<file path="config.mk">
export PLATFORM = ihp-sg13g2
export DESIGN_NAME = multicycle_controller
export DESIGN_NICKNAME = d
export VERILOG_FILES = /design/src/rtl/multicycle_controller.sv
export SDC_FILE = /design/constraint.sdc
export NUM_CORES = 1
export LEC_CHECK = 0
export ABC_AREA = 1
export BUFFER_PORTS_ARGS = -buffer_cell sg13g2_buf_2
export CORE_AREA = 18 18 89 92
export CTS_CLUSTER_SIZE = 5
export DETAILED_ROUTE_END_ITERATION = 12
export DIE_AREA = 0 0 107 110
export HOLD_SLACK_MARGIN = 0.1
export PLACE_DENSITY = 0.47
export RECOVER_POWER = 50
export SLEW_MARGIN = 20
export SYNTH_ARGS = -nofsm -noshare
export SYNTH_HDL_FRONTEND = slang
export SYNTH_SLANG_ARGS = --single-unit
</file>
<file path="constraint.sdc">
create_clock -name clk -period 1 [get_ports clk]
set_clock_uncertainty 0.2 [all_clocks]
set_input_delay 0.2 -clock clk [delete_from_list [all_inputs] [get_ports clk]]
set_output_delay 0.2 -clock clk [all_outputs]
set_load 0.01 [all_outputs]
</file>
<file path="src/rtl/multicycle_controller.sv">
// Multicycle RV32I sequencing FSM: drives shared ALU, unified memory port and
// register-file strobes, trapping on illegal opcodes or memory timeouts.
module multicycle_controller #(
  parameter int unsigned TIMEOUT_CYCLES = 0
) (
  input  logic       clk,
  input  logic       rst,
  input  logic [6:0] opcode,
  input  logic       branch_taken,
  input  logic       mem_ready,
  output logic       mem_req,
  output logic       mem_write,
  output logic       adr_src,
  output logic       ir_write,
  output logic       pc_write,
  output logic       reg_write,
  output logic [1:0] alu_src_a,
  output logic [1:0] alu_src_b,
  output logic [1:0] result_src,
  output logic [2:0] imm_src,
  output logic [1:0] alu_op,
  output logic       instr_retired,
  output logic       trap,
  output logic [1:0] trap_cause,
  output logic [3:0] state
);

  typedef enum logic [3:0] {
    S_IDLE      = 4'd0,
    S_FETCH     = 4'd1,
    S_DECODE    = 4'd2,
    S_MEMADR    = 4'd3,
    S_MEMREAD   = 4'd4,
    S_MEMWB     = 4'd5,
    S_MEMWRITE  = 4'd6,
    S_EXEC_R    = 4'd7,
    S_EXEC_I    = 4'd8,
    S_ALUWB     = 4'd9,
    S_BRANCH    = 4'd10,
    S_JAL       = 4'd11,
    S_JALR      = 4'd12,
    S_JALR_LINK = 4'd13,
    S_UPPER     = 4'd14,
    S_TRAP      = 4'd15
  } state_t;

  localparam logic [6:0] OP_LOAD   = 7'b0000011;
  localparam logic [6:0] OP_STORE  = 7'b0100011;
  localparam logic [6:0] OP_R      = 7'b0110011;
  localparam logic [6:0] OP_I      = 7'b0010011;
  localparam logic [6:0] OP_BRANCH = 7'b1100011;
  localparam logic [6:0] OP_JAL    = 7'b1101111;
  localparam logic [6:0] OP_JALR   = 7'b1100111;
  localparam logic [6:0] OP_LUI    = 7'b0110111;
  localparam logic [6:0] OP_AUIPC  = 7'b0010111;

  localparam int unsigned CW = (TIMEOUT_CYCLES > 1) ? $clog2(TIMEOUT_CYCLES + 1) : 1;
  localparam logic [CW:0] TO_LIMIT = (CW+1)'(TIMEOUT_CYCLES);

  state_t        state_q, state_d;
  logic          trap_q, trap_d;
  logic [1:0]    trap_cause_q, trap_cause_d;
  logic [CW-1:0] wait_cnt_q, wait_cnt_d;
  logic [CW:0]   wait_inc;
  logic          mem_wait;
  logic          timeout_hit;

  always_ff @(posedge clk or posedge rst) begin
    if (rst) begin
      state_q      <= S_IDLE;
      trap_q       <= 1'b0;
      trap_cause_q <= 2'b00;
      wait_cnt_q   <= '0;
    end else begin
      state_q      <= state_d;
      trap_q       <= trap_d;
      trap_cause_q <= trap_cause_d;
      wait_cnt_q   <= wait_cnt_d;
    end
  end

  always_comb begin
    imm_src = 3'b000;
    case (opcode)
      OP_STORE:        imm_src = 3'b001;
      OP_BRANCH:       imm_src = 3'b010;
      OP_JAL:          imm_src = 3'b011;
      OP_LUI, OP_AUIPC: imm_src = 3'b100;
      default:         imm_src = 3'b000;
    endcase
  end

  always_comb begin
    state_d       = state_q;
    trap_d        = trap_q;
    trap_cause_d  = trap_cause_q;
    mem_req       = 1'b0;
    mem_write     = 1'b0;
    adr_src       = 1'b0;
    ir_write      = 1'b0;
    pc_write      = 1'b0;
    reg_write     = 1'b0;
    alu_src_a     = 2'b00;
    alu_src_b     = 2'b00;
    result_src    = 2'b00;
    alu_op        = 2'b00;
    instr_retired = 1'b0;

    case (state_q)
      S_IDLE: state_d = S_FETCH;
      S_FETCH: begin
        mem_req    = 1'b1;
        alu_src_b  = 2'b10;
        result_src = 2'b10;
        if (mem_ready) begin
          ir_write = 1'b1;
          pc_write = 1'b1;
          state_d  = S_DECODE;
        end
      end
      S_DECODE: begin
        alu_src_a = 2'b01;
        alu_src_b = 2'b01;
        case (opcode)
          OP_LOAD, OP_STORE: state_d = S_MEMADR;
          OP_R:              state_d = S_EXEC_R;
          OP_I:              state_d = S_EXEC_I;
          OP_BRANCH:         state_d = S_BRANCH;
          OP_JAL:            state_d = S_JAL;
          OP_JALR:           state_d = S_JALR;
          OP_LUI, OP_AUIPC:  state_d = S_UPPER;
          default: begin
            state_d      = S_TRAP;
            trap_d       = 1'b1;
            trap_cause_d = 2'b01;
          end
        endcase
      end
      S_MEMADR: begin
        alu_src_a = 2'b10;
        alu_src_b = 2'b01;
        state_d   = (opcode == OP_LOAD) ? S_MEMREAD : S_MEMWRITE;
      end
      S_MEMREAD: begin
        mem_req = 1'b1;
        adr_src = 1'b1;
        if (mem_ready) state_d = S_MEMWB;
      end
      S_MEMWB: begin
        result_src    = 2'b01;
        reg_write     = 1'b1;
        instr_retired = 1'b1;
        state_d       = S_FETCH;
      end
      S_MEMWRITE: begin
        mem_req   = 1'b1;
        mem_write = 1'b1;
        adr_src   = 1'b1;
        if (mem_ready) begin
          instr_retired = 1'b1;
          state_d       = S_FETCH;
        end
      end
      S_EXEC_R: begin
        alu_src_a = 2'b10;
        alu_op    = 2'b10;
        state_d   = S_ALUWB;
      end
      S_EXEC_I: begin
        alu_src_a = 2'b10;
        alu_src_b = 2'b01;
        alu_op    = 2'b10;
        state_d   = S_ALUWB;
      end
      S_ALUWB: begin
        reg_write     = 1'b1;
        instr_retired = 1'b1;
        state_d       = S_FETCH;
      end
      S_BRANCH: begin
        alu_src_a     = 2'b10;
        alu_op        = 2'b01;
        pc_write      = branch_taken;
        instr_retired = 1'b1;
        state_d       = S_FETCH;
      end
      S_JAL: begin
        alu_src_a = 2'b01;
        alu_src_b = 2'b10;
        pc_write  = 1'b1;
        state_d   = S_ALUWB;
      end
      S_JALR: begin
        alu_src_a  = 2'b10;
        alu_src_b  = 2'b01;
        result_src = 2'b10;
        pc_write   = 1'b1;
        state_d    = S_JALR_LINK;
      end
      S_JALR_LINK: begin
        alu_src_a     = 2'b01;
        alu_src_b     = 2'b10;
        result_src    = 2'b10;
        reg_write     = 1'b1;
        instr_retired = 1'b1;
        state_d       = S_FETCH;
      end
      S_UPPER: begin
        alu_src_a     = (opcode == OP_LUI) ? 2'b11 : 2'b01;
        alu_src_b     = 2'b01;
        result_src    = 2'b10;
        reg_write     = 1'b1;
        instr_retired = 1'b1;
        state_d       = S_FETCH;
      end
      S_TRAP: state_d = S_TRAP;
      default: state_d = S_TRAP;
    endcase

    // Timeout fires on the wait cycle that brings the count to the limit;
    // any state change (including the trap itself) clears the counter.
    mem_wait    = mem_req && !mem_ready;
    wait_inc    = {1'b0, wait_cnt_q} + (CW+1)'(1);
    timeout_hit = (TIMEOUT_CYCLES != 0) && mem_wait && (wait_inc == TO_LIMIT);
    if (timeout_hit) begin
      state_d      = S_TRAP;
      trap_d       = 1'b1;
      trap_cause_d = 2'b10;
    end
    wait_cnt_d = (mem_wait && (TIMEOUT_CYCLES != 0) && (state_d == state_q)) ? wait_inc[CW-1:0] : '0;
  end

  assign trap       = trap_q;
  assign trap_cause = trap_cause_q;
  assign state      = state_q;

endmodule

</file>
==> metrics.yaml <==
worst_setup_path_end_kind: "primary output"
gr_ovfl_total: 0
synthesis.yosys.warnings: 1
crit_path_start_kind: "register"
nNetsFinal: 258
design_power_total_mw: 2.47
worstSetupPathType: "reg -> out"
period_needed_ns: 1.33
ys_top_cells_by_count: "33 x sg13g2_nand2_1, 23 x sg13g2_inv_1, 19 x sg13g2_nor2_1"
area_delta_synth_final_pct: 104
final-max-slew-violation-count: 0
failing_checks: "setup timing"
fin_ws_ns: -0.331
syn-instance-count: 129
grt.total_usage: 0.0466
regToRegStartpoint: "state[3]$_DFFE_PP0P_"
syn-num-nets: 140
die-area_um2: 11800
yosys.cell_types.count: 19
clock_sinks: 5
status: "complete, but fails checks"
total_number_of_vias: 1114
gr-usage-metal2: 0.121
yosysMostFrequentCell: "sg13g2_nand2_1"
num_io_pins: 36
seq_power_share: 0.208
worstRegToRegCells: 10
critical_path_required_time_ns: 0.60
vias_per_cell: 4.53
post-route-period-util: 1.33
clockBufferDepth: 2
antennaDiodeCount: 0
share_clk_of_total_power: 0.068
fin_util: 0.485
grt_first_pass_wirelength_mm: 6.35
horizontal_die_dimension_um: 107
std_cell_rows: 19
dr.first_iter.drc_count: 66
total_power_density_per_cell_area_nw_per_um2: 1000
drv_fanout: 0
power.share.combinational: 0.724
synth_seq_cells: 5
worst_skew_pair.late_latency_ns: 0.16
number_of_global_route_vias_before_repair: 1085
core_area_um2: 5070
grt.metal4_usage: 0
setup_slack_placement_ns: -0.225
groute.layer.metal3.usage: 0.0702
dpl-instance-area_um2: 1910
setup_viol_count_final: 23
tap_cells: 0
place_hpwl_mm: 3.18
internal_power_contribution_mw: 1.42
leakagePower_nw: 173
wl_mm: 4.16
synth.largest_area_cell: "sg13g2_dfrbpq_1"
grt_start_max_net_pins: 7
place.port_buffers: 34
drt_pre_antenna_iters: 4
total_switching_power_mw: 1.05
route.antenna.remaining_nets: 0
worstMarginPinSlew_ns: 0.168
tritoncts_clock_tree: "built"
hold_viol_final: 0
relSlewSlack: 0.933
tritoncts.num_buffers: 3
clkTransAtPathRegs_ns: 0.03
post_synth_instance_area_um2: 1200
drc_errors: 0
min-delay-path-class: "in -> async"
top_usage_layer: "Metal2"
clock_tree.htree_level_count: 1
layout-drive-gt1-share: 0.435
cells_taking_the_most_area_after_synthesis: "sg13g2_dfrbpq_1 20%, sg13g2_nand2_1 20%, sg13g2_nor2_1 11%"
unrepaired_setup_endpoints_after_global_routing: "yes"
timing.fmax_mhz: 751
fin_area_um2: 2460
routabilityCongestion: 0.511
yosys_most_used_dff: "sg13g2_dfrbpq_1"
initial_core_util: 0.237
worst-path-max-fanout: 5
die-height_um: 110
netSwitchingFraction: 0.426
peakVddDrop_v: 0.0127
syn_area_per_cell_um2: 9.33
synth_largest_type_area_fraction: 0.204
grt_antenna_before_repair: 0
clockRootBuffer: "sg13g2_buf_4"
wl_per_cell_um: 16.9
crit_arrival_ns: 0.93
ys_seq_area_frac: 0.204
drv_cap: 0
origin_of_the_worst_setup_path: "state[3]$_DFFE_PP0P_"
-- kinds of logic (layout without fill, tap and decap cells) --
logic type / Yosys count / after routing / share of synthesized area
other: 1 / 1 / 0.00603
flip-flops: 5 / 5 / 0.204
buffers and inverters: 30 / 147 / 0.149
AND/OR/NAND/NOR: 81 / 81 / 0.549
AO/OA/AOI/OAI: 12 / 12 / 0.0920
-- what timing repair did --
item	CTS	global route
setup buffers	22	12
setup endpoints to repair	23	24
hold buffers	1	0
pin swaps	19	16
gates resized for setup	27	29
endpoints found under the hold margin	1	0
-- metrics by stage --
step	std cells	hold slack, ns	TNS [ns]
2_1_floorplan	129	0.0968	-0.213
3_3_place_gp	212	0.0828	-2.57
3_5_place_dp	212	0.0840	-2.65
4_1_cts	238	0.140	-4.99
5_1_grt	246	0.149	-7.09
6_report	246	0.139	-5.55
-- state kept, by name, indices dropped and copies added (netlist names) --
| signal | count |
|---|---|
| state | 4 |
| trap_cause | 1 |
-- power groups by stage --
stage	Combinational, mW	Sequential, mW	Clock [mW]
finish	1.79	0.512	0.167
global route	1.99	0.525	0.185
CTS	1.67	0.502	0.172
detailed placement	1.43	0.509	0
global placement	1.43	0.510	0
floorplan	0.678	0.523	0
-- placed cells by master (no fill, tap or decap), types with 2 or more instances in the layout --
cell	instances
sg13g2_a21oi_1	3
sg13g2_nand2_2	16
sg13g2_nand2_1	21
sg13g2_nand2b_1	2
sg13g2_nor2_2	14
sg13g2_nor2_1	9
sg13g2_buf_2	38
sg13g2_dfrbpq_2	4
sg13g2_buf_1	67
sg13g2_a21oi_2	3
sg13g2_nand3_1	12
sg13g2_nor3_2	3
sg13g2_inv_2	10
sg13g2_inv_1	14
sg13g2_nor2b_2	2
sg13g2_buf_8	9
sg13g2_inv_4	5
sg13g2_buf_4	3
sg13g2_o21ai_1	5
-- final timing paths --
check / end / slack (ns)
setup / recovery: alu_op[1] / -0.33
setup reg to reg: state[1]$_DFFE_PP0P_ / -0.23
max in group asynchronous: state[1]$_DFFE_PP0P_ / 0.44
min in group clk: state[0]$_DFFE_PP0P_ / 0.22
hold / removal: state[2]$_DFFE_PP0P_ / 0.14
hold reg to reg: state[0]$_DFFE_PP0P_ / 0.27
-- critical path, stage by stage, from the launching register on --
cell,delay [ns]
sg13g2_dfrbpq_2,0.20
sg13g2_buf_1,0.08
sg13g2_nor2_2,0.10
sg13g2_inv_2,0.06
sg13g2_o21ai_1,0.13
sg13g2_buf_2,0.13
sg13g2_buf_8,0.08
-- final cells by class --
type,count,area [um2]
timing repair buffer,115,1060
fill,358,2610
inverter,28,198
tie,1,7.26
sequential,5,252
clock inverter,1,5.44
multi-input combinational,93,893
clock buffer,3,43.5
-- layer usage --
layer   up-vias  wire (um)  part of all wire
Metal4        0        107             0.026
Metal2      466       2340              0.56
Metal1      625          -                 -
Metal3       23       1710              0.41
Metal5        -          0                 0
(Power assumes the default switching activity.)
